This run uses the ASAP7 PDK with modified .lib files. The gates' delay, capacitance and power values were changed, so the results differ from those of the original ASAP7. The other PDK files (.lef, .gds, wire RC) are unchanged.

<file path="src/rtl/numpad_scan_ctrl.sv">
// numpad_scan_ctrl: 4x4 keypad column scanner with row debounce and a key-code queue.
// Latency: rows pass a 2-flop synchroniser and are sampled once per SETTLE_CYCLES; key_valid rises the clock after a push.
// Backpressure: valid/ready FIFO toward the core; a confirmed key arriving while the queue is full is dropped and flagged on overflow.
// Optional build macro NUMPAD_AUTOREPEAT_EN adds held-key auto-repeat (REPEAT_DELAY / REPEAT_RATE in sample ticks).
module numpad_scan_ctrl #(
   parameter int SETTLE_CYCLES    = 8,
   parameter int DEBOUNCE_SAMPLES = 4,
   parameter int FIFO_DEPTH       = 4
`ifdef NUMPAD_AUTOREPEAT_EN
   ,
   parameter int REPEAT_DELAY     = 32,
   parameter int REPEAT_RATE      = 8
`endif
) (
   input  logic                        clock,
   input  logic                        reset_n,
   input  logic [3:0]                  rows,
   output logic [3:0]                  columns,
   output logic                        key_valid,
   output logic [3:0]                  key_code,
   input  logic                        key_ready,
   output logic                        overflow,
   output logic [$clog2(FIFO_DEPTH):0] fifo_count
);

   localparam int SW = $clog2(SETTLE_CYCLES);
   localparam int PW = $clog2(FIFO_DEPTH);

   localparam logic [SW-1:0] SETTLE_LAST = SW'(SETTLE_CYCLES - 1);
   localparam logic [SW-1:0] SETTLE_ONE  = SW'(1);
   // Counter value whose increment reaches DEBOUNCE_SAMPLES.
   localparam logic [3:0]    DEB_LAST    = 4'(DEBOUNCE_SAMPLES - 1);
   localparam logic [PW:0]   DEPTH_L     = (PW+1)'(FIFO_DEPTH);
   localparam logic [PW:0]   CNT_ONE     = (PW+1)'(1);
   localparam logic [PW-1:0] PTR_ONE     = PW'(1);

   localparam logic [1:0] ST_SCAN     = 2'd0;
   localparam logic [1:0] ST_DEBOUNCE = 2'd1;
   localparam logic [1:0] ST_HELD     = 2'd2;

   // Synchroniser and scan state
   logic [3:0]    rows_meta_q, rows_sync_q;
   logic [SW-1:0] settle_q, settle_d;
   logic [1:0]    state_q, state_d;
   logic [1:0]    col_q, col_d;
   logic [3:0]    columns_q, columns_d;
   logic [3:0]    cand_q, cand_d;
   logic [3:0]    deb_cnt_q, deb_cnt_d;
   logic [3:0]    rel_cnt_q, rel_cnt_d;

   logic          tick;
   logic          row_single;
   logic [1:0]    row_idx;
   logic          push;
   logic          advance;

`ifdef NUMPAD_AUTOREPEAT_EN
   localparam logic [15:0] REP_DELAY_L = 16'(REPEAT_DELAY);
   localparam logic [15:0] REP_RATE_L  = 16'(REPEAT_RATE);
   logic [15:0]   rep_cnt_q, rep_cnt_d;
   logic          rep_phase_q, rep_phase_d;   // 0: waiting for first repeat, 1: repeating at RATE
   logic [15:0]   rep_nxt;
`endif

   // FIFO state
   logic [3:0]    mem_q [FIFO_DEPTH];
   logic [3:0]    mem_d [FIFO_DEPTH];
   logic [PW-1:0] wr_ptr_q, wr_ptr_d;
   logic [PW-1:0] rd_ptr_q, rd_ptr_d;
   logic [PW:0]   count_q, count_d;
   logic          ovf_q, ovf_d;
   logic          pop;
   logic          full;
   logic          wr_en;

   // Two-flop synchroniser for the asynchronous row lines
   always_ff @(posedge clock or negedge reset_n) begin
      if (!reset_n) begin
         rows_meta_q <= 4'd0;
         rows_sync_q <= 4'd0;
      end else begin
         rows_meta_q <= rows;
         rows_sync_q <= rows_meta_q;
      end
   end

   // Row classification: a single set bit is a key, zero or ghosted multi-bit is "none"
   always_comb begin
      row_single = 1'b0;
      row_idx    = 2'd0;
      case (rows_sync_q)
         4'b0001: begin row_single = 1'b1; row_idx = 2'd0; end
         4'b0010: begin row_single = 1'b1; row_idx = 2'd1; end
         4'b0100: begin row_single = 1'b1; row_idx = 2'd2; end
         4'b1000: begin row_single = 1'b1; row_idx = 2'd3; end
         default: begin row_single = 1'b0; row_idx = 2'd0; end
      endcase
   end

   // Column changes only happen on a tick, so wrapping the counter there also restarts settling
   assign tick     = (settle_q == SETTLE_LAST);
   assign settle_d = tick ? '0 : settle_q + SETTLE_ONE;

   // Scan / debounce / held sequencer, evaluated once per sample tick
   always_comb begin
      state_d   = state_q;
      cand_d    = cand_q;
      deb_cnt_d = deb_cnt_q;
      rel_cnt_d = rel_cnt_q;
      push      = 1'b0;
      advance   = 1'b0;
`ifdef NUMPAD_AUTOREPEAT_EN
      rep_cnt_d   = rep_cnt_q;
      rep_phase_d = rep_phase_q;
      rep_nxt     = rep_cnt_q + 16'd1;
`endif
      if (tick) begin
         case (state_q)
            ST_SCAN: begin
               if (row_single) begin
                  cand_d = {col_q, row_idx};
                  if (DEB_LAST == 4'd0) begin
                     push      = 1'b1;
                     state_d   = ST_HELD;
                     rel_cnt_d = 4'd0;
`ifdef NUMPAD_AUTOREPEAT_EN
                     rep_cnt_d   = 16'd0;
                     rep_phase_d = 1'b0;
`endif
                  end else begin
                     deb_cnt_d = 4'd1;
                     state_d   = ST_DEBOUNCE;
                  end
               end else begin
                  advance = 1'b1;
               end
            end
            ST_DEBOUNCE: begin
               if (row_single && (row_idx == cand_q[1:0])) begin
                  if (deb_cnt_q == DEB_LAST) begin
                     push      = 1'b1;
                     state_d   = ST_HELD;
                     rel_cnt_d = 4'd0;
`ifdef NUMPAD_AUTOREPEAT_EN
                     rep_cnt_d   = 16'd0;
                     rep_phase_d = 1'b0;
`endif
                  end else begin
                     deb_cnt_d = deb_cnt_q + 4'd1;
                  end
               end else begin
                  state_d = ST_SCAN;
                  advance = 1'b1;
               end
            end
            ST_HELD: begin
               if (row_single) begin
                  rel_cnt_d = 4'd0;
               end else if (rel_cnt_q == DEB_LAST) begin
                  rel_cnt_d = 4'd0;
                  state_d   = ST_SCAN;
                  advance   = 1'b1;
               end else begin
                  rel_cnt_d = rel_cnt_q + 4'd1;
               end
`ifdef NUMPAD_AUTOREPEAT_EN
               if (row_single && (row_idx == cand_q[1:0])) begin
                  if (rep_nxt == (rep_phase_q ? REP_RATE_L : REP_DELAY_L)) begin
                     push        = 1'b1;
                     rep_cnt_d   = 16'd0;
                     rep_phase_d = 1'b1;
                  end else begin
                     rep_cnt_d = rep_nxt;
                  end
               end else begin
                  rep_cnt_d   = 16'd0;
                  rep_phase_d = 1'b0;
               end
`endif
            end
            default: begin
               state_d = ST_SCAN;
            end
         endcase
      end
      col_d     = advance ? col_q + 2'd1 : col_q;
      columns_d = 4'b0001 << col_d;
   end

   // Sequencer registers
   always_ff @(posedge clock or negedge reset_n) begin
      if (!reset_n) begin
         settle_q  <= '0;
         state_q   <= ST_SCAN;
         col_q     <= 2'd0;
         columns_q <= 4'b0001;
         cand_q    <= 4'd0;
         deb_cnt_q <= 4'd0;
         rel_cnt_q <= 4'd0;
      end else begin
         settle_q  <= settle_d;
         state_q   <= state_d;
         col_q     <= col_d;
         columns_q <= columns_d;
         cand_q    <= cand_d;
         deb_cnt_q <= deb_cnt_d;
         rel_cnt_q <= rel_cnt_d;
      end
   end

`ifdef NUMPAD_AUTOREPEAT_EN
   // Auto-repeat registers
   always_ff @(posedge clock or negedge reset_n) begin
      if (!reset_n) begin
         rep_cnt_q   <= 16'd0;
         rep_phase_q <= 1'b0;
      end else begin
         rep_cnt_q   <= rep_cnt_d;
         rep_phase_q <= rep_phase_d;
      end
   end
`endif

   // FIFO control: a pop in the same cycle frees the slot a full-queue push needs
   assign pop   = key_ready && (count_q != '0);
   assign full  = (count_q == DEPTH_L);
   assign wr_en = push && (!full || pop);

   // FIFO next-state: storage, pointers, occupancy and drop flag
   always_comb begin
      mem_d = mem_q;
      if (wr_en) begin
         mem_d[wr_ptr_q] = cand_d;
      end
      wr_ptr_d = wr_en ? wr_ptr_q + PTR_ONE : wr_ptr_q;
      rd_ptr_d = pop   ? rd_ptr_q + PTR_ONE : rd_ptr_q;
      count_d  = count_q;
      if (wr_en && !pop) begin
         count_d = count_q + CNT_ONE;
      end else if (!wr_en && pop) begin
         count_d = count_q - CNT_ONE;
      end
      ovf_d = push && full && !pop;
   end

   // FIFO registers
   always_ff @(posedge clock or negedge reset_n) begin
      if (!reset_n) begin
         for (int i = 0; i < FIFO_DEPTH; i++) begin
            mem_q[i] <= 4'd0;
         end
         wr_ptr_q <= '0;
         rd_ptr_q <= '0;
         count_q  <= '0;
         ovf_q    <= 1'b0;
      end else begin
         mem_q    <= mem_d;
         wr_ptr_q <= wr_ptr_d;
         rd_ptr_q <= rd_ptr_d;
         count_q  <= count_d;
         ovf_q    <= ovf_d;
      end
   end

   assign columns    = columns_q;
   assign key_valid  = (count_q != '0);
   assign key_code   = mem_q[rd_ptr_q];
   assign overflow   = ovf_q;
   assign fifo_count = count_q;

endmodule

</file>
<file path="config.mk">
export PLATFORM = asap7
export DESIGN_NAME = numpad_scan_ctrl
export DESIGN_NICKNAME = d
export VERILOG_FILES = /design/src/rtl/numpad_scan_ctrl.sv
export SDC_FILE = /design/constraint.sdc
export NUM_CORES = 1
export LEC_CHECK = 0
export BC_NLDM_LIB_FILES = /design/modified/asap7sc7p5t_AO_RVT_FF_nldm_211120.lib /design/modified/asap7sc7p5t_INVBUF_RVT_FF_nldm_220122.lib /design/modified/asap7sc7p5t_OA_RVT_FF_nldm_211120.lib /design/modified/asap7sc7p5t_SIMPLE_RVT_FF_nldm_211120.lib /design/modified/asap7sc7p5t_SEQ_RVT_FF_nldm_220123.lib
export BUFFER_PORTS_ARGS = -buffer_cell BUFx2_ASAP7_75t_R
export CAP_MARGIN = 20
export CORE_MARGIN = 1.2
export CORE_UTILIZATION = 40
export CORNER = BC
export DETAILED_ROUTE_END_ITERATION = 8
export HOLD_SLACK_MARGIN = 2.0
export SLEW_MARGIN = 20
export SYNTH_ARGS = -nofsm -noshare
export SYNTH_HDL_FRONTEND = slang
export SYNTH_SLANG_ARGS = --single-unit
</file>
<file path="constraint.sdc">
# times in ps, capacitances in fF
create_clock -name clock -period 180 [get_ports clock]
set_input_delay 9 -clock clock [delete_from_list [all_inputs] [get_ports clock]]
set_output_delay 9 -clock clock [all_outputs]
set_load 2 [all_outputs]
</file>
<file path="asap7_excerpts/config.mk">
# Excerpt of asap7/config.mk
# The design's config.mk overrides what is set with ?=.
export DONT_USE_CELLS          = *x1p*_ASAP7* *xp*_ASAP7*
export DONT_USE_CELLS          += SDF* ICG*
export MIN_ROUTING_LAYER       ?= M2
export MIN_CLK_ROUTING_LAYER   ?= M4
export MAX_ROUTING_LAYER       ?= M7
</file>
<file path="asap7_excerpts/tech.lef">
# Excerpt of asap7/lef/asap7_tech_1x_201209.lef
LAYER M1
  TYPE ROUTING ;
  DIRECTION VERTICAL ;
  PITCH 0.036 ;
  WIDTH 0.018 ;
END M1
LAYER M2
  TYPE ROUTING ;
  DIRECTION HORIZONTAL ;
  WIDTH 0.018 ;
  PITCH 0.045 0.036 ;
END M2
LAYER M3
  TYPE ROUTING ;
  DIRECTION VERTICAL ;
  PITCH 0.036 ;
  WIDTH 0.018 ;
END M3
LAYER M4
  TYPE ROUTING ;
  DIRECTION HORIZONTAL ;
  PITCH 0.048 ;
  WIDTH 0.024 ;
END M4
LAYER M5
  TYPE ROUTING ;
  DIRECTION VERTICAL ;
  PITCH 0.048 ;
  WIDTH 0.024 ;
END M5
LAYER M6
  TYPE ROUTING ;
  DIRECTION HORIZONTAL ;
  PITCH 0.064 ;
  WIDTH 0.032 ;
END M6
LAYER M7
  TYPE ROUTING ;
  DIRECTION VERTICAL ;
  PITCH 0.064 ;
  WIDTH 0.032 ;
  TYPE ROUTING ;
  DIRECTION VERTICAL ;
END M7
# Excerpt of asap7/lef/asap7sc7p5t_28_R_1x_220121a.lef
SITE asap7sc7p5t
  CLASS CORE ;
  SIZE 0.054 BY 0.270 ;
END asap7sc7p5t
</file>
<file path="asap7_excerpts/setRC.tcl">
# Excerpt of asap7/setRC.tcl
# kohm/um and fF/um, for estimates until the routed wires are extracted.
set_layer_rc -layer M2 -resistance 4.62311E-02 -capacitance 1.84542E-01
set_layer_rc -layer M3 -resistance 3.63251E-02 -capacitance 1.53955E-01
set_layer_rc -layer M4 -resistance 2.03083E-02 -capacitance 1.89434E-01
set_layer_rc -layer M5 -resistance 1.93005E-02 -capacitance 1.71593E-01
set_layer_rc -layer M6 -resistance 1.18619E-02 -capacitance 1.76146E-01
set_layer_rc -layer M7 -resistance 1.25311E-02 -capacitance 1.47030E-01
set_wire_rc -signal -resistance 3.23151E-02 -capacitance 1.73323E-01
set_wire_rc -clock -resistance 5.13971E-02 -capacitance 1.44549E-01
</file>
<file path="asap7_excerpts/modified/cells.lib">
/* modified .lib: these are not the original PDK's values */
/* Excerpt of the modified library that the flow read. It holds, for a selection of cell families,
   the type with the most instances after synthesis of run 1. Some cells of the worst setup path
   after synthesis of run 1 are included. Delay tables are given for some arcs of that path, cut to
   the rows and columns near its slews and loads. Where several tables fit an arc's edges, the
   slowest sets its delay; tables that set no delay on this path are left out. The other tables are
   samples, cut to their first index points. All files have the units and conditions of the first.
   Everything else is left out. */
/* /design/modified/asap7sc7p5t_AO_RVT_FF_nldm_211120.lib (modified) */
library (asap7sc7p5t_AO_RVT_FF_nldm_211120) {
  delay_model : table_lookup;
  capacitive_load_unit (1,ff);
  leakage_power_unit : "1pW";
  time_unit : "1ps";
  voltage_unit : "1V";
  nom_voltage : 0.77;
  lu_table_template (delay_template_7x7_x1) {
    variable_1 : input_net_transition;
    variable_2 : total_output_net_capacitance;
  }
  cell (AO21x1_ASAP7_75t_R) {
    area : 0.08748;
    leakage_power () {
      value : 146.807;
    }
    pin (Y) {
      direction : output;
      function : "(A1 * A2) + (B)";
    }
    pin (A1) {
      direction : input;
      capacitance : 0.508407;
      rise_capacitance : 0.508407;
      fall_capacitance : 0.50151;
    }
    pin (A2) {
      direction : input;
      capacitance : 0.520022;
      rise_capacitance : 0.520022;
      fall_capacitance : 0.519881;
    }
    pin (B) {
      direction : input;
      capacitance : 0.52026;
      rise_capacitance : 0.513991;
      fall_capacitance : 0.52026;
    }
  }
  cell (AOI21x1_ASAP7_75t_R) {
    area : 0.11664;
    pin (Y) {
      direction : output;
      function : "(!A1 * !B) + (!A2 * !B)";
      timing () {
        related_pin : "B";
        timing_sense : negative_unate;
        timing_type : combinational;
        when : "(A1 * !A2)";
        cell_fall (delay_template_7x7_x1) {
          index_1 ("5, 10");
          index_2 ("0.72, 1.44, 2.88");
          values ( \
            "4.4745, 5.63691, 7.95316", \
            "5.58023, 6.98496, 9.27966" \
          );
        }
      }
    }
    pin (A1) {
      direction : input;
      capacitance : 1.01663;
      rise_capacitance : 1.00309;
      fall_capacitance : 1.01663;
    }
    pin (A2) {
      direction : input;
      capacitance : 0.893611;
      rise_capacitance : 0.892849;
      fall_capacitance : 0.893611;
    }
    pin (B) {
      direction : input;
      capacitance : 1.01813;
      rise_capacitance : 1.01813;
      fall_capacitance : 1.01609;
    }
  }
}
/* /design/modified/asap7sc7p5t_INVBUF_RVT_FF_nldm_220122.lib (modified) */
library (asap7sc7p5t_INVBUF_RVT_FF_nldm_211120) {
  lu_table_template (delay_template_7x7_x1) {
    variable_1 : input_net_transition;
    variable_2 : total_output_net_capacitance;
  }
  cell (BUFx2_ASAP7_75t_R) {
    area : 0.0729;
    leakage_power () {
      value : 110.463;
    }
    pin (Y) {
      direction : output;
      function : "A";
    }
    pin (A) {
      direction : input;
      capacitance : 0.565501;
      rise_capacitance : 0.565501;
      fall_capacitance : 0.565172;
    }
  }
  cell (BUFx3_ASAP7_75t_R) {
    area : 0.08748;
    pin (Y) {
      direction : output;
      function : "A";
      timing () {
        related_pin : "A";
        timing_sense : positive_unate;
        timing_type : combinational;
        cell_fall (delay_template_7x7_x1) {
          index_1 ("5, 10");
          index_2 ("2.88, 5.76, 11.52");
          values ( \
            "8.96071, 10.7264, 13.8449", \
            "10.0105, 11.7718, 14.8915" \
          );
        }
      }
    }
    pin (A) {
      direction : input;
      capacitance : 0.679643;
      rise_capacitance : 0.679499;
      fall_capacitance : 0.679643;
    }
  }
  cell (INVx1_ASAP7_75t_R) {
    area : 0.04374;
    leakage_power () {
      value : 41.7487;
    }
    pin (Y) {
      direction : output;
      function : "!A";
      timing () {
        related_pin : "A";
        timing_sense : negative_unate;
        timing_type : combinational;
        cell_rise (delay_template_7x7_x1) {
          index_1 ("20, 40, 80");
          index_2 ("0.72, 1.44, 2.88");
          values ( \
            "6.1673, 8.20377, 11.4128", \
            "8.22365, 10.9242, 15.2229", \
            "11.0532, 14.761, 20.4913" \
          );
        }
      }
    }
    pin (A) {
      direction : input;
      capacitance : 0.629019;
      rise_capacitance : 0.628984;
      fall_capacitance : 0.629019;
    }
  }
}
/* /design/modified/asap7sc7p5t_OA_RVT_FF_nldm_211120.lib (modified) */
library (asap7sc7p5t_OA_RVT_FF_nldm_211120) {
  lu_table_template (delay_template_7x7_x1) {
    variable_1 : input_net_transition;
    variable_2 : total_output_net_capacitance;
  }
  power_lut_template (power_template_7x7_x1) {
    variable_1 : input_transition_time;
    variable_2 : total_output_net_capacitance;
  }
  cell (OA21x2_ASAP7_75t_R) {
    area : 0.10206;
    leakage_power () {
      value : 170.486;
    }
    pin (Y) {
      direction : output;
      function : "(A1 * B) + (A2 * B)";
      timing () {
        related_pin : "A2";
        timing_sense : positive_unate;
        timing_type : combinational;
        cell_rise (delay_template_7x7_x1) {
          index_1 ("5, 10, 20");
          index_2 ("1.44, 2.88, 5.76");
          values ( \
            "9.12858, 10.6522, 13.2748", \
            "9.95556, 11.479, 14.0986", \
            "11.5913, 13.1107, 15.7316" \
          );
        }
      }
      internal_power () {
        related_pin : "B";
        when : "(!A1 * A2)";
        rise_power (power_template_7x7_x1) {
          index_1 ("5, 10");
          index_2 ("1.44, 2.88, 5.76");
          values ( \
            "0.256476, 0.268345, 0.281571", \
            "0.249507, 0.260588, 0.274517" \
          );
        }
      }
    }
    pin (A1) {
      direction : input;
      capacitance : 0.711111;
      rise_capacitance : 0.701638;
      fall_capacitance : 0.711111;
    }
    pin (A2) {
      direction : input;
      capacitance : 0.745763;
      rise_capacitance : 0.745763;
      fall_capacitance : 0.745684;
    }
    pin (B) {
      direction : input;
      capacitance : 0.731769;
      rise_capacitance : 0.731769;
      fall_capacitance : 0.72364;
    }
  }
}
/* /design/modified/asap7sc7p5t_SIMPLE_RVT_FF_nldm_211120.lib (modified) */
library (asap7sc7p5t_SIMPLE_RVT_FF_nldm_250407) {
  lu_table_template (delay_template_7x7) {
    variable_1 : input_net_transition;
    variable_2 : total_output_net_capacitance;
  }
  power_lut_template (power_template_7x7) {
    variable_1 : input_transition_time;
    variable_2 : total_output_net_capacitance;
  }
  cell (AND3x1_ASAP7_75t_R) {
    area : 0.08748;
    cell_leakage_power : 92.8545;
    leakage_power () {
      value : 92.8545;
    }
    pin (Y) {
      direction : output;
      function : "(A * B * C)";
      timing () {
        related_pin : "A";
        timing_sense : positive_unate;
        timing_type : combinational;
        cell_rise (delay_template_7x7) {
          index_1 ("10, 20");
          index_2 ("0.72, 1.44, 2.88");
          values ( \
            "13.677, 15.7243, 19.2343", \
            "15.6788, 17.7368, 21.2579" \
          );
        }
      }
    }
    pin (A) {
      direction : input;
      capacitance : 0.692521;
      rise_capacitance : 0.691567;
      fall_capacitance : 0.692521;
    }
    pin (B) {
      direction : input;
      capacitance : 0.649194;
      rise_capacitance : 0.649194;
      fall_capacitance : 0.637353;
    }
    pin (C) {
      direction : input;
      capacitance : 0.684142;
      rise_capacitance : 0.684142;
      fall_capacitance : 0.671487;
    }
  }
  cell (FAx1_ASAP7_75t_R) {
    area : 0.20412;
    cell_leakage_power : 260.32;
    leakage_power () {
      value : 260.32;
    }
    pin (CON) {
      direction : output;
      function : "(!A * !B) + (!A * !CI) + (!B * !CI)";
    }
    pin (SN) {
      direction : output;
      function : "(A * B * !CI) + (A * !B * CI) + (!A * B * CI) + (!A * !B * !CI)";
      timing () {
        related_pin : "CON";
        timing_sense : negative_unate;
        timing_type : combinational_fall;
        when : "(A * B * !CI)";
        cell_fall (delay_template_7x7) {
          index_1 ("20, 40");
          index_2 ("0.72, 1.44");
          values ( \
            "11.5445, 14.6773", \
            "14.5199, 18.726" \
          );
        }
      }
    }
    pin (A) {
      direction : input;
      capacitance : 2.06371;
      rise_capacitance : 2.06371;
      fall_capacitance : 2.06181;
    }
    pin (B) {
      direction : input;
      capacitance : 2.2644;
      rise_capacitance : 2.2611;
      fall_capacitance : 2.2644;
    }
    pin (CI) {
      direction : input;
      capacitance : 1.6678;
      rise_capacitance : 1.66553;
      fall_capacitance : 1.6678;
    }
  }
  cell (NAND2x1_ASAP7_75t_R) {
    area : 0.08748;
    cell_leakage_power : 70.8321;
    leakage_power () {
      value : 70.8321;
    }
    pin (Y) {
      direction : output;
      function : "(!A) + (!B)";
      timing () {
        related_pin : "A";
        timing_sense : negative_unate;
        timing_type : combinational;
        cell_rise (delay_template_7x7) {
          index_1 ("5, 10, 20");
          index_2 ("0.72, 1.44");
          values ( \
            "8.53043, 10.7329", \
            "10.3334, 12.549", \
            "13.5237, 16.16" \
          );
        }
      }
      internal_power () {
        related_pin : "B";
        rise_power (power_template_7x7) {
          index_1 ("5, 10");
          index_2 ("0.72, 1.44, 2.88");
          values ( \
            "0.207194, 0.22653, 0.244222", \
            "0.188973, 0.205749, 0.225262" \
          );
        }
      }
    }
    pin (A) {
      direction : input;
      capacitance : 1.11135;
      rise_capacitance : 1.11135;
      fall_capacitance : 1.07667;
    }
    pin (B) {
      direction : input;
      capacitance : 1.11297;
      rise_capacitance : 1.11131;
      fall_capacitance : 1.11297;
    }
  }
  cell (NOR2x1_ASAP7_75t_R) {
    area : 0.08748;
    cell_leakage_power : 56.4237;
    leakage_power () {
      value : 56.4237;
    }
    pin (Y) {
      direction : output;
      function : "(!A * !B)";
    }
    pin (A) {
      direction : input;
      capacitance : 0.81708;
      rise_capacitance : 0.789563;
      fall_capacitance : 0.81708;
    }
    pin (B) {
      direction : input;
      capacitance : 0.828143;
      rise_capacitance : 0.828143;
      fall_capacitance : 0.826673;
    }
  }
  cell (NOR2x2_ASAP7_75t_R) {
    area : 0.1458;
    pin (Y) {
      direction : output;
      function : "(!A * !B)";
      timing () {
        related_pin : "B";
        timing_sense : negative_unate;
        timing_type : combinational;
        cell_fall (delay_template_7x7) {
          index_1 ("5, 10, 20");
          index_2 ("1.44, 2.88, 5.76, 11.52");
          values ( \
            "6.39626, 8.40173, 12.1999, 19.5962", \
            "7.8557, 10.0135, 13.8559, 21.3041", \
            "9.73914, 12.5928, 17.164, 24.7201" \
          );
        }
      }
    }
    pin (A) {
      direction : input;
      capacitance : 1.58123;
      rise_capacitance : 1.52909;
      fall_capacitance : 1.58123;
    }
    pin (B) {
      direction : input;
      capacitance : 1.66993;
      rise_capacitance : 1.66993;
      fall_capacitance : 1.66677;
    }
  }
  cell (OR4x1_ASAP7_75t_R) {
    area : 0.10206;
    cell_leakage_power : 91.5087;
    leakage_power () {
      value : 91.5087;
    }
    pin (Y) {
      direction : output;
      function : "(A) + (B) + (C) + (D)";
    }
    pin (A) {
      direction : input;
      capacitance : 0.499267;
      rise_capacitance : 0.499267;
      fall_capacitance : 0.498089;
    }
    pin (B) {
      direction : input;
      capacitance : 0.46637;
      rise_capacitance : 0.457629;
      fall_capacitance : 0.46637;
    }
    pin (C) {
      direction : input;
      capacitance : 0.465374;
      rise_capacitance : 0.455746;
      fall_capacitance : 0.465374;
    }
    pin (D) {
      direction : input;
      capacitance : 0.479137;
      rise_capacitance : 0.468669;
      fall_capacitance : 0.479137;
    }
  }
  cell (OR5x1_ASAP7_75t_R) {
    area : 0.11664;
    pin (Y) {
      direction : output;
      function : "(A) + (B) + (C) + (D) + (E)";
      timing () {
        related_pin : "B";
        timing_sense : positive_unate;
        timing_type : combinational;
        cell_fall (delay_template_7x7) {
          index_1 ("10, 20, 40");
          index_2 ("0.72, 1.44");
          values ( \
            "24.8606, 27.6188", \
            "26.6617, 29.4222", \
            "30.1878, 32.9861" \
          );
        }
      }
    }
    pin (A) {
      direction : input;
      capacitance : 0.431178;
      rise_capacitance : 0.431178;
      fall_capacitance : 0.429731;
    }
    pin (B) {
      direction : input;
      capacitance : 0.397083;
      rise_capacitance : 0.388424;
      fall_capacitance : 0.397083;
    }
    pin (C) {
      direction : input;
      capacitance : 0.39556;
      rise_capacitance : 0.386481;
      fall_capacitance : 0.39556;
    }
    pin (D) {
      direction : input;
      capacitance : 0.395869;
      rise_capacitance : 0.386084;
      fall_capacitance : 0.395869;
    }
    pin (E) {
      direction : input;
      capacitance : 0.426853;
      rise_capacitance : 0.416445;
      fall_capacitance : 0.426853;
    }
  }
  cell (TIEHIx1_ASAP7_75t_R) {
    area : 0.04374;
    cell_leakage_power : 1.21078;
    leakage_power () {
      value : 1.21078;
    }
    pin (H) {
      direction : output;
      function : "1";
    }
  }
  cell (XNOR2x2_ASAP7_75t_R) {
    area : 0.16038;
    cell_leakage_power : 325.71;
    leakage_power () {
      value : 325.71;
    }
    pin (Y) {
      direction : output;
      function : "(A * B) + (!A * !B)";
      timing () {
        related_pin : "A";
        timing_sense : non_unate;
        timing_type : combinational;
        cell_rise (delay_template_7x7) {
          index_1 ("5, 10");
          index_2 ("1.44, 2.88");
          values ( \
            "16.3809, 18.1721", \
            "17.2937, 19.0892" \
          );
        }
      }
    }
    pin (A) {
      direction : input;
      capacitance : 0.887437;
      rise_capacitance : 0.882181;
      fall_capacitance : 0.887437;
    }
    pin (B) {
      direction : input;
      capacitance : 0.831759;
      rise_capacitance : 0.831759;
      fall_capacitance : 0.752938;
    }
  }
}
/* /design/modified/asap7sc7p5t_SEQ_RVT_FF_nldm_220123.lib (modified) */
library (asap7sc7p5t_SEQ_RVT_FF_nldm_220123) {
  lu_table_template (delay_template_7x7) {
    variable_1 : input_net_transition;
    variable_2 : total_output_net_capacitance;
  }
  power_lut_template (passive_power_template_7x1) {
    variable_1 : input_transition_time;
  }
  cell (DFFASRHQNx1_ASAP7_75t_R) {
    area : 0.37908;
    leakage_power () {
      value : 396.596;
    }
    pin (QN) {
      direction : output;
      function : "IQN";
      timing () {
        related_pin : "CLK";
        timing_sense : non_unate;
        timing_type : rising_edge;
        cell_fall (delay_template_7x7) {
          index_1 ("5, 10, 20");
          index_2 ("2.88, 5.76, 11.52");
          values ( \
            "36.4701, 43.9841, 56.102", \
            "37.6697, 45.1814, 57.2989", \
            "39.8573, 47.3694, 59.4848" \
          );
        }
      }
    }
    pin (CLK) {
      direction : input;
      capacitance : 0.493089;
      rise_capacitance : 0.493089;
      fall_capacitance : 0.492899;
      internal_power () {
        when : "(!D * !RESETN * !SETN * !QN)";
        rise_power (passive_power_template_7x1) {
          index_1 ("5, 10");
          values ( \
            "0.371295, 0.365923" \
          );
        }
      }
    }
    pin (D) {
      direction : input;
      capacitance : 0.61096;
      rise_capacitance : 0.61096;
      fall_capacitance : 0.608101;
    }
    pin (RESETN) {
      direction : input;
      capacitance : 0.786851;
      rise_capacitance : 0.786851;
      fall_capacitance : 0.784297;
    }
    pin (SETN) {
      direction : input;
      capacitance : 1.14117;
      rise_capacitance : 1.13887;
      fall_capacitance : 1.14117;
    }
    ff (IQN,IQNN) {
      clear : "!SETN";
      clocked_on : "CLK";
      next_state : "!D";
      preset : "!RESETN";
    }
  }
}
</file>
(results with the modified .lib)
==> Cells and area after synthesis of run 1, for the excerpt's cell types <==
{ "synth_cells_by_type": {"columns": ["lib_cell", "n", "total_area_um2"], "rows": [
  ["DFFASRHQNx1", 55, 20.849],
  ["INVx1", 44, 1.925],
  ["NAND2x1", 29, 2.537],
  ["OA21x2", 23, 2.347],
  ["AO21x1", 19, 1.662],
  ["AND3x1", 11, 0.962],
  ["OR4x1", 10, 1.021],
  ["NOR2x1", 10, 0.875],
  ["BUFx2", 8, 0.583],
  ["BUFx3", 6, 0.525],
  ["XNOR2x2", 5, 0.802],
  ["AOI21x1", 4, 0.467],
  ["NOR2x2", 2, 0.292],
  ["OR5x1", 2, 0.233],
  ["FAx1", 1, 0.204],
  ["TIEHIx1", 1, 0.044],
  ["other types (22)", 73, 8.602],
  ["all cells", 303, 43.930]
]} }

==> Cell delays on the worst setup path before layout of run 1 <==
No wires, ideal clock.
{ "synth_path_start": {"path_kind": "flip-flop to flip-flop", "launch_clk_at_ps": 0.0} }
{ "synth_path_arcs": {"columns": ["lib_cell", "pins", "edges", "input_transition_ps", "fanout", "load_cap_fF", "cell_delay_ps", "out_arrival_ps"], "rows": [
  ["DFFASRHQNx1", "CLK to QN", "rise to fall", 0.0, 7, 5.35, 41.7, 41.7],
  ["INVx1", "A to Y", "fall to rise", 30.1, 3, 1.80, 10.5, 52.2],
  ["AND3x1", "A to Y", "rise to rise", 12.9, 1, 0.75, 14.3, 66.6],
  ["OA21x2", "A2 to Y", "rise to rise", 7.4, 3, 3.46, 11.6, 78.1],
  ["NOR2x2", "B to Y", "rise to fall", 8.7, 7, 3.42, 10.3, 88.4],
  ["OR5x1", "B to Y", "fall to fall", 14.3, 1, 0.68, 25.5, 113.9],
  ["BUFx3", "A to Y", "fall to fall", 9.7, 3, 3.27, 10.2, 124.1],
  ["FAx1", "CI to CON", "fall to rise", 5.7, 3, 1.63, 19.5, 143.6],
  ["FAx1", "CON to SN", "rise to fall", 36.9, 1, 0.63, 13.6, 157.1],
  ["INVx1", "A to Y", "fall to rise", 22.1, 1, 1.02, 7.3, 164.4],
  ["AOI21x1", "B to Y", "rise to fall", 8.6, 1, 1.02, 5.8, 170.2],
  ["AOI21x1", "B to Y", "fall to rise", 9.1, 1, 0.61, 7.3, 177.5]
]} }
{ "synth_capture": {"arrival_ps": 177.5, "t_required_ps": 168.4, "setup_slack_ps": -9.1} }

(results with the modified .lib)
==> flow_summary.ini, run 1 <==
[worst_setup_path]
crit_type = register to register
cp_slowest_cell = DFFASRHQNx1
r2r-start = rows_sync_q[3]$_DFF_PN0_
critPathRequiredTime_ps = 196
reg2reg_slack_ps = -7
critPathMaxStageDelay_ps = 42
cpMostUsedCell = AOI21x1
startpoint = rows_sync_q[3]$_DFF_PN0_
r2r_end = fifo_count[1]$_DFFE_PN0P_
worstSetupStartpointType = register
cp_max_fo = 4
arrival_ps = 204
endpoint = fifo_count[1]$_DFFE_PN0P_
cp-end-kind = register
crit_chain = INVx2 > AND4x1 > OA21x2 > NOR2x2 > OR5x1 > FAx1 > INVx1 > AOI21x1 > AOI21x1
ff2ff_path_depth = 9

[outcome]
failed_checks = setup timing
status = finished with violations

[die]
die_w_um = 12.9
core_area_sq_um = 107
design.portCount = 20
initial_core_util = 0.411
rows = 38
die-area_sq_um = 166
die_y_um = 12.9

[sta]
final_max_slew_viol_count = 0
period_needed_ps = 187
slew_headroom = 0.742
tightest_slew_ps = 82.5
max_freq_mhz = 5330
rsz0062_at_grt = yes
setup_ws_ps = -7.46
finalSetupViolations = 2
whs_ps = 6.87
period_share = 1.04
finalHoldViolations = 0
finClkSkew_ps = 3.55

[synthesis]
async_flop_share = 1.00
synth.area.top_cells = DFFASRHQNx1, NAND2x1, OA21x2, INVx1, AO21x1
yosys.cell_count.top_type = DFFASRHQNx1
synth-main-ff-cell = DFFASRHQNx1
postSynthCellCount = 303
ys_types = 38
yosys.area.top_type = DFFASRHQNx1
avgSynthCellArea_sq_um = 0.145
yosysTopAreaCellShare = 0.475
yosys_warnings = 1
netlist_area_sq_um = 43.9
ys_seq_area_frac = 0.475
synth_common_cells = DFFASRHQNx1, INVx1, NAND2x1
synth_seq_cells = 55

[global_routing]
gr-total-overflow = 0
grt_pass1_vias = 2854
grt_pass1_wl_um = 1300
grt_util_all_layers = 0.0595
grt_start_max_net_pins = 28

[cts]
clkLatencyLatePin_ps = 28
cts_buffer_depth = 2
cts-resized-gates = 0
clk_pin_slew_ps = 23
htreeDepth = 2
numCtsBuffers = 5
root_buffer = BUFx2
cts_tree = done
clock-sinks = 55

[routing]
drt-vias-per-instance = 5.78
vias = 2931
dr.first_iter.drc_count = 53
drc = 0
routedLengthm2_um = 293
wl_m4_um = 46
wl_um = 763
wl_per_cell_um = 1.50
ant_nets = 0
dr_wl_m3_um = 407
first_pass_iters = 2

[min_path]
hp-class = input pin to register

[layout]
final_cells = 507
diodes = 0
drive_gt1_frac = 0.360
final_util = 0.511
nFillCells = 578
synthToLayoutAreaGrowth_pct = 24.3
finalNetCount = 438

[placed_design]
hpwlAfterDp_um = 568
portBuffers = 19
place_congestion = 0.517
dp.cells = 471

[power]
ir_drop_mv = 7.60
power.density_mw_per_mm2 = 23900
power_uw = 1310
power.leakage_uw = 0.0454

[job]
cap_violations = 0
==> cell usage in the layout (no fill, tap or decap), types with 10 or more instances in the layout <==
cell	count
DFFASRHQNx1	55
TIEHIx1	55
BUFx2	45
INVx1	44
BUFx3	40
NAND2x1	29
OA21x2	23
AO21x1	19
AND3x1	11
OR3x1	10
NOR2x1	10
OR4x1	10
==> cells by family (layout without fill, tap and decap cells) <==
group	after synthesis	after routing	synth area share
and+or+nand+nor	102	102	0.225
other	1	55	0.000996
xor gates and xnor gates	11	11	0.0415
DFF	55	55	0.475
buffers and inverters	64	138	0.0850
AOI/OAI and AO/OA	69	69	0.168
adders and majority gates	1	1	0.00465
==> state kept, by name, indices dropped and copies added (netlist names), 2 cells and up <==
name	flops
cand_q	4
fifo_count	3
rd_ptr_q	2
state_q	2
col_q	2
settle_q	3
columns	4
rel_cnt_q	4
mem_q	16
wr_ptr_q	2
deb_cnt_q	4
rows_sync_q	4
rows_meta_q	4
==> critical path, delay by kind of cell, from the launching register on <==
| kind | cells | cell delay, ps |
|---|---|---|
| and+or+nand+nor | 3 | 56 |
| DFF | 1 | 42 |
| adders and majority gates | 1 | 40 |
| AOI/OAI and AO/OA | 3 | 24 |
| buffers and inverters | 2 | 14 |
==> cell type report <==
type                            count  area [sq um]  area share
Clock buffer                        7         0.714      0.0131
Clock inverter                      1        0.0875     0.00160
Inverter                           46          2.04      0.0374
Multi-Input combinational cell    183          19.3       0.353
Sequential cell                    55          20.8       0.382
Tap cell                           76          2.22      0.0406
Tie cell                           55          2.41      0.0440
Timing Repair Buffer               84          7.00       0.128
==> per-layer routing <==
layer / vias up / part of all wire / GRT usage
M5: 0 / 0.020 / 0.0129
M2: 1621 / 0.38 / 0.131
M7: - / 0 / 0
M6: 0 / 0 / 0
M4: 15 / 0.060 / 0.0156
M1: 1187 / - / -
M3: 108 / 0.53 / 0.129
==> per-stage QoR <==
step | TNS [ps] | cell area [sq um] | worst slack (ps)
global placement | 0 | 51.7 | 0.962
CTS | -6.45 | 54.3 | -6.25
detailed placement | -3.04 | 51.7 | -2.70
floorplan | -12.9 | 46.3 | -7.73
global route | -23.1 | 54.6 | -14.9
finish | -8.78 | 54.6 | -7.46
==> worst min path at each step <==
| stage | startpoint | end | cells past startpoint |
|---|---|---|---|
| 6_report | key_ready | rd_ptr_q[1]$_DFFE_PN0P_ | 4 |
| 5_1_grt | key_ready | rd_ptr_q[1]$_DFFE_PN0P_ | 4 |
| 4_1_cts | key_ready | rd_ptr_q[1]$_DFFE_PN0P_ | 4 |
| 3_5_place_dp | rows[3] | rows_meta_q[3]$_DFF_PN0_ | 1 |
| 3_3_place_gp | rows[3] | rows_meta_q[3]$_DFF_PN0_ | 1 |
| 2_1_floorplan | reset_n | columns[0]$_DFF_PN1_ | 0 |
==> where the power goes <==
part           internal (uW)  leakage (uW)  switching, uW
Clock                    112      0.000746            139
Sequential               480        0.0126           72.2
Combinational            273        0.0321            229
==> what timing repair did <==
action | 4_1_cts | 5_1_grt
setup endpoints to repair | 2 | 18
endpoints found under the hold margin | 39 | 0
pin swaps | 0 | 4
setup buffers | 3 | 4
hold buffers | 21 | 0
Note: power is estimated with default switching activity, not from simulation.
==> run 2: changes to the inputs <==
==> constraint.sdc (replaced) <==
# times in ps, capacitances in fF
create_clock -name clock -period 180 [get_ports clock]
set_input_delay 36 -clock clock [delete_from_list [all_inputs] [get_ports clock]]
set_output_delay 36 -clock clock [all_outputs]
set_load 2 [all_outputs]
(results with the modified .lib)
==> flow_summary.ini, run 2 (synthesized netlist as in run 1, its figures left out) <==
[outcome]
status = finished with violations
failed_checks = setup timing

[worst_setup_path]
ff2ff_path_depth = 9
crit_type = register to register
r2r_end = fifo_count[1]$_DFFE_PN0P_
cp_max_fo = 4
critPathRequiredTime_ps = 197
r2r-start = rows_sync_q[3]$_DFF_PN0_
cp-end-kind = register
reg2reg_slack_ps = -4
worstSetupStartpointType = register
arrival_ps = 201

[power]
p_switching_uw = 436
netSwitchingFraction = 0.354
power_frac_clock = 0.159
power.density_mw_per_mm2 = 23400
ir_drop_mv = 9.60
power.leakage_uw = 0.0436
seqPwrFrac = 0.429
power_uw = 1230
internal_power_uw = 795
combPwrFrac = 0.412

[cts]
clock-sinks = 55
cts_buffer_depth = 2
cts-resized-gates = 0
clkLatencyLatePin_ps = 28
root_buffer = BUFx2
htreeDepth = 2
clk_pin_slew_ps = 22
cts_tree = done
hold_buffers = 0
numCtsBuffers = 5

[layout]
diodes = 0
top_register = mem_q
synthToLayoutAreaGrowth_pct = 19.6
nFillCells = 598
layout_common_cells = DFFASRHQNx1, TIEHIx1, INVx1
final_cells = 482
finalNetCount = 414
largest_reg_flops = 16
design_area_sq_um = 52.5
drive_gt1_frac = 0.320

[placed_design]
portBuffers = 19
placed_area_sq_um = 51.8
dp.cells = 472
hpwlAfterDp_um = 555
place_congestion = 0.529

[global_routing]
gr-total-overflow = 0
grt_pass1_wl_um = 1230
grt_util_all_layers = 0.0563
grt_start_max_net_pins = 43
grt_pass1_vias = 2736

[min_path]
hp-start = rows[0]
min_path_cells = 1
hp-class = input pin to register
hold_end = rows_meta_q[0]$_DFF_PN0_

[sta]
tightest_slew_ps = 101
period_needed_ps = 184
slew_headroom = 0.683
setup_ws_ps = -4.02
rsz0062_at_grt = yes
finalHoldViolations = 0
final_max_slew_viol_count = 0
period_share = 1.02
finClkSkew_ps = 4.03
whs_ps = 4.32
finalSetupViolations = 1
max_freq_mhz = 5430

[routing]
dr.first_iter.drc_count = 66
ant_nets = 0
first_pass_iters = 2
drc = 0
drt-vias-per-instance = 5.94
vias = 2862
wl_per_cell_um = 1.49
wl_um = 718

[die]
rows = 38
die-area_sq_um = 166
initial_core_util = 0.411
die_y_um = 12.9
die_w_um = 12.9
design.portCount = 20
core_area_sq_um = 107

[job]
cap_violations = 0
## run 2: cell type report
class	count	area, sq um	area share
clock inverters	1	0.0729	0.00139
clock buffers	6	0.437	0.00833
flip-flops and latches	55	20.8	0.397
well taps	76	2.22	0.0422
multi-input cells	183	19.3	0.367
repair buffers	60	5.21	0.0991
inverters	46	2.04	0.0389
tie cells	55	2.41	0.0458
## run 2: worst max path at each step
| stage | startpoint | endpoint | slack (ps) | cells past startpoint |
|---|---|---|---|---|
| 2_1_floorplan | rows_sync_q[1]$_DFF_PN0_ | fifo_count[1]$_DFFE_PN0P_ | -8 | 10 |
| 3_3_place_gp | rows_sync_q[3]$_DFF_PN0_ | fifo_count[1]$_DFFE_PN0P_ | 0.5 | 9 |
| 3_5_place_dp | rows_sync_q[3]$_DFF_PN0_ | fifo_count[1]$_DFFE_PN0P_ | -2 | 9 |
| 4_1_cts | rows_sync_q[3]$_DFF_PN0_ | fifo_count[1]$_DFFE_PN0P_ | -6 | 9 |
| 5_1_grt | rows_sync_q[2]$_DFF_PN0_ | fifo_count[1]$_DFFE_PN0P_ | -13 | 9 |
| 6_report | rows_sync_q[3]$_DFF_PN0_ | fifo_count[1]$_DFFE_PN0P_ | -4 | 9 |
## run 2: worst max-delay path, stage by stage (launching register included)
cell	delay, ps
DFFASRHQNx1	42
INVx2	6
AND4x1	18
OA21x2	11
NOR2x2	8
OR5x1	28
FAx1	39
INVx1	8
AOI21x1	6
AOI21x1	8
## run 2: per-layer routing
metal / GRT usage / part of all wire / vias to the layer above / routed length, um
M1: - / - / 1139 / -
M2: 0.124 / 0.40 / 1626 / 286
M3: 0.120 / 0.53 / 81 / 382
M4: 0.0164 / 0.052 / 16 / 37
M5: 0.0126 / 0.017 / 0 / 12
M6: 0 / 0 / 0 / 0
M7: 0 / 0 / - / 0
## run 2: timing repair
action / CTS / global route
setup buffers: 0 / 3
endpoints found under the hold margin: 0 / 0
setup endpoints to repair: 1 / 15
pin swaps: 0 / 6
## run 2: stage by stage
step            util  worst slack [ps]  setup TNS, ps
4_1_cts        0.489             -5.80          -5.80
6_report       0.491             -4.02          -4.02
3_5_place_dp   0.484             -1.79          -1.79
5_1_grt        0.491             -12.9          -18.1
2_1_floorplan      -             -7.73          -12.9
3_3_place_gp   0.484             0.518              0
## run 2: power groups by stage
stage	combinational [uW]	clock (uW)	sequential, uW
2_1_floorplan	374	0	543
5_1_grt	534	212	533
4_1_cts	508	199	529
6_report	506	196	529
3_3_place_gp	504	0	540
3_5_place_dp	508	0	541
==> run 3: changes to the inputs <==
==> constraint.sdc (replaced) <==
# times in ps, capacitances in fF
create_clock -name clock -period 200 [get_ports clock]
set_input_delay 40 -clock clock [delete_from_list [all_inputs] [get_ports clock]]
set_output_delay 40 -clock clock [all_outputs]
set_load 2 [all_outputs]
(results with the modified .lib)
==> flow_summary.ini, run 3 (synthesized netlist as in run 1, its figures left out) <==
[power]
power.leakage_uw = 0.0405
power.density_mw_per_mm2 = 22600
ir_drop_mv = 7.33

[routing]
drc = 0
dr.first_iter.drc_count = 37
drt-vias-per-instance = 5.91
first_pass_iters = 3
dr_wl_m3_um = 351
vias = 2742
wl_um = 704
ant_nets = 0
wl_per_cell_um = 1.52
routedLengthm2_um = 298
wl_m4_um = 44
top_layer_used = M5

[cts]
cts_buffer_depth = 2
cts-resized-gates = 0
cts_setup_buffers = 0
cts_tree = done
root_buffer = BUFx2
htreeDepth = 2
hold_buffers = 0
clk_pin_slew_ps = 25
numCtsBuffers = 5
clock-sinks = 55
clkLatencyLatePin_ps = 29

[placed_design]
hpwlAfterDp_um = 542
dp.cells = 453
place_congestion = 0.521
portBuffers = 19

[worst_setup_path]
cpMostUsedCell = AOI21x1
cp_max_fo = 4
path_buf_inv = 1
cp_slowest_cell = FAx1
critPathRequiredTime_ps = 217
arrival_ps = 208
crit_type = register to register
reg2reg_slack_ps = 9
crit_chain = OR2x6 > NOR2x2 > NAND2x2 > OR5x1 > FAx1 > INVx1 > AOI21x1 > AOI21x1
path_delay_family = simple AND/OR/NAND/NOR gates
critPathMaxStageDelay_ps = 42
worstSetupStartpointType = register
cp-end-kind = register

[min_path]
hp-class = input pin to register

[die]
rows = 38
initial_core_util = 0.411
design.portCount = 20
die-area_sq_um = 166
die_y_um = 12.9
die_w_um = 12.9
core_area_sq_um = 107

[layout]
layout_common_cells = DFFASRHQNx1, TIEHIx1, INVx1
largest_reg_flops = 16
finalNetCount = 395
drive_gt1_frac = 0.289
final_cells = 464
top_register = mem_q
synthToLayoutAreaGrowth_pct = 16.2
diodes = 0

[sta]
max_freq_mhz = 5240
slew_headroom = 0.778
finalHoldViolations = 0
finalSetupViolations = 0
final_max_slew_viol_count = 0
finClkSkew_ps = 4.79
period_share = 0.954
tns_ps = 0
period_needed_ps = 191
rsz0062_at_grt = no
tightest_slew_ps = 71.1

[global_routing]
grt_pass1_vias = 2611
grt_start_max_net_pins = 31
gr-total-overflow = 0
grt_util_all_layers = 0.0549
grt_pass1_wl_um = 1210

[outcome]
status = complete, no violations

[job]
cap_violations = 0
-- run 3: metrics by stage --
step | total power, uW | setup WS [ps] | hold slack (ps) | util | cell area, sq um
CTS | 1160 | 1.43 | 7.26 | 0.475 | 50.8
detailed placement | 929 | 3.66 | 23.2 | 0.467 | 49.9
floorplan | 826 | 10.9 | 19.9 | - | 46.3
finish | 1160 | 9.28 | 7.86 | 0.477 | 51.0
global route | 1200 | 0.535 | 5.90 | 0.477 | 51.0
global placement | 924 | 7.52 | 23.0 | 0.467 | 49.9
-- run 3: metal layers --
layer  GRT usage  vias up
M5        0.0107        0
M7             0        -
M2         0.130     1544
M1             -     1103
M4        0.0156        9
M6             0        0
M3         0.111       86
-- run 3: cell type report --
| cell class | count | area (sq um) |
|---|---|---|
| fillers | 568 | 55.9 |
| well taps | 76 | 2.22 |
| clock inverters | 1 | 0.0729 |
| tie cells | 55 | 2.41 |
| multi-input cells | 183 | 19.3 |
| clock buffers | 7 | 0.773 |
| repair buffers | 41 | 3.37 |
| inverters | 46 | 2.04 |
| flip-flops and latches | 55 | 20.8 |
-- run 3: final timing paths --
kind,cells past startpoint,to,from
worst max-delay path,8,fifo_count[1]$_DFFE_PN0P_,deb_cnt_q[1]$_DFFE_PN0P_
worst min-delay path,1,rows_meta_q[3]$_DFF_PN0_,rows[3]
worst max register to register,8,fifo_count[1]$_DFFE_PN0P_,deb_cnt_q[1]$_DFFE_PN0P_
worst min register to register,1,rows_sync_q[0]$_DFF_PN0_,rows_meta_q[0]$_DFF_PN0_
max in group asynchronous,2,overflow$_DFF_PN0_,reset_n
min in group asynchronous,1,mem_q[6]$_DFFE_PN0P_,reset_n
-- run 3: worst reg2reg max path, delay by kind of cell (launching register included) --
| kind | cells | stage delay [ps] |
|---|---|---|
| compound gates | 2 | 14 |
| flops | 1 | 39 |
| simple gates | 4 | 77 |
| buf+inv | 1 | 8 |
| fa+ha+maj | 1 | 42 |
-- run 3: power by group --
part           switching [uW]  internal (uW)  leakage [uW]
combinational             221            215        0.0270
clock                     127            114      0.000822
sequential               46.3            432        0.0126
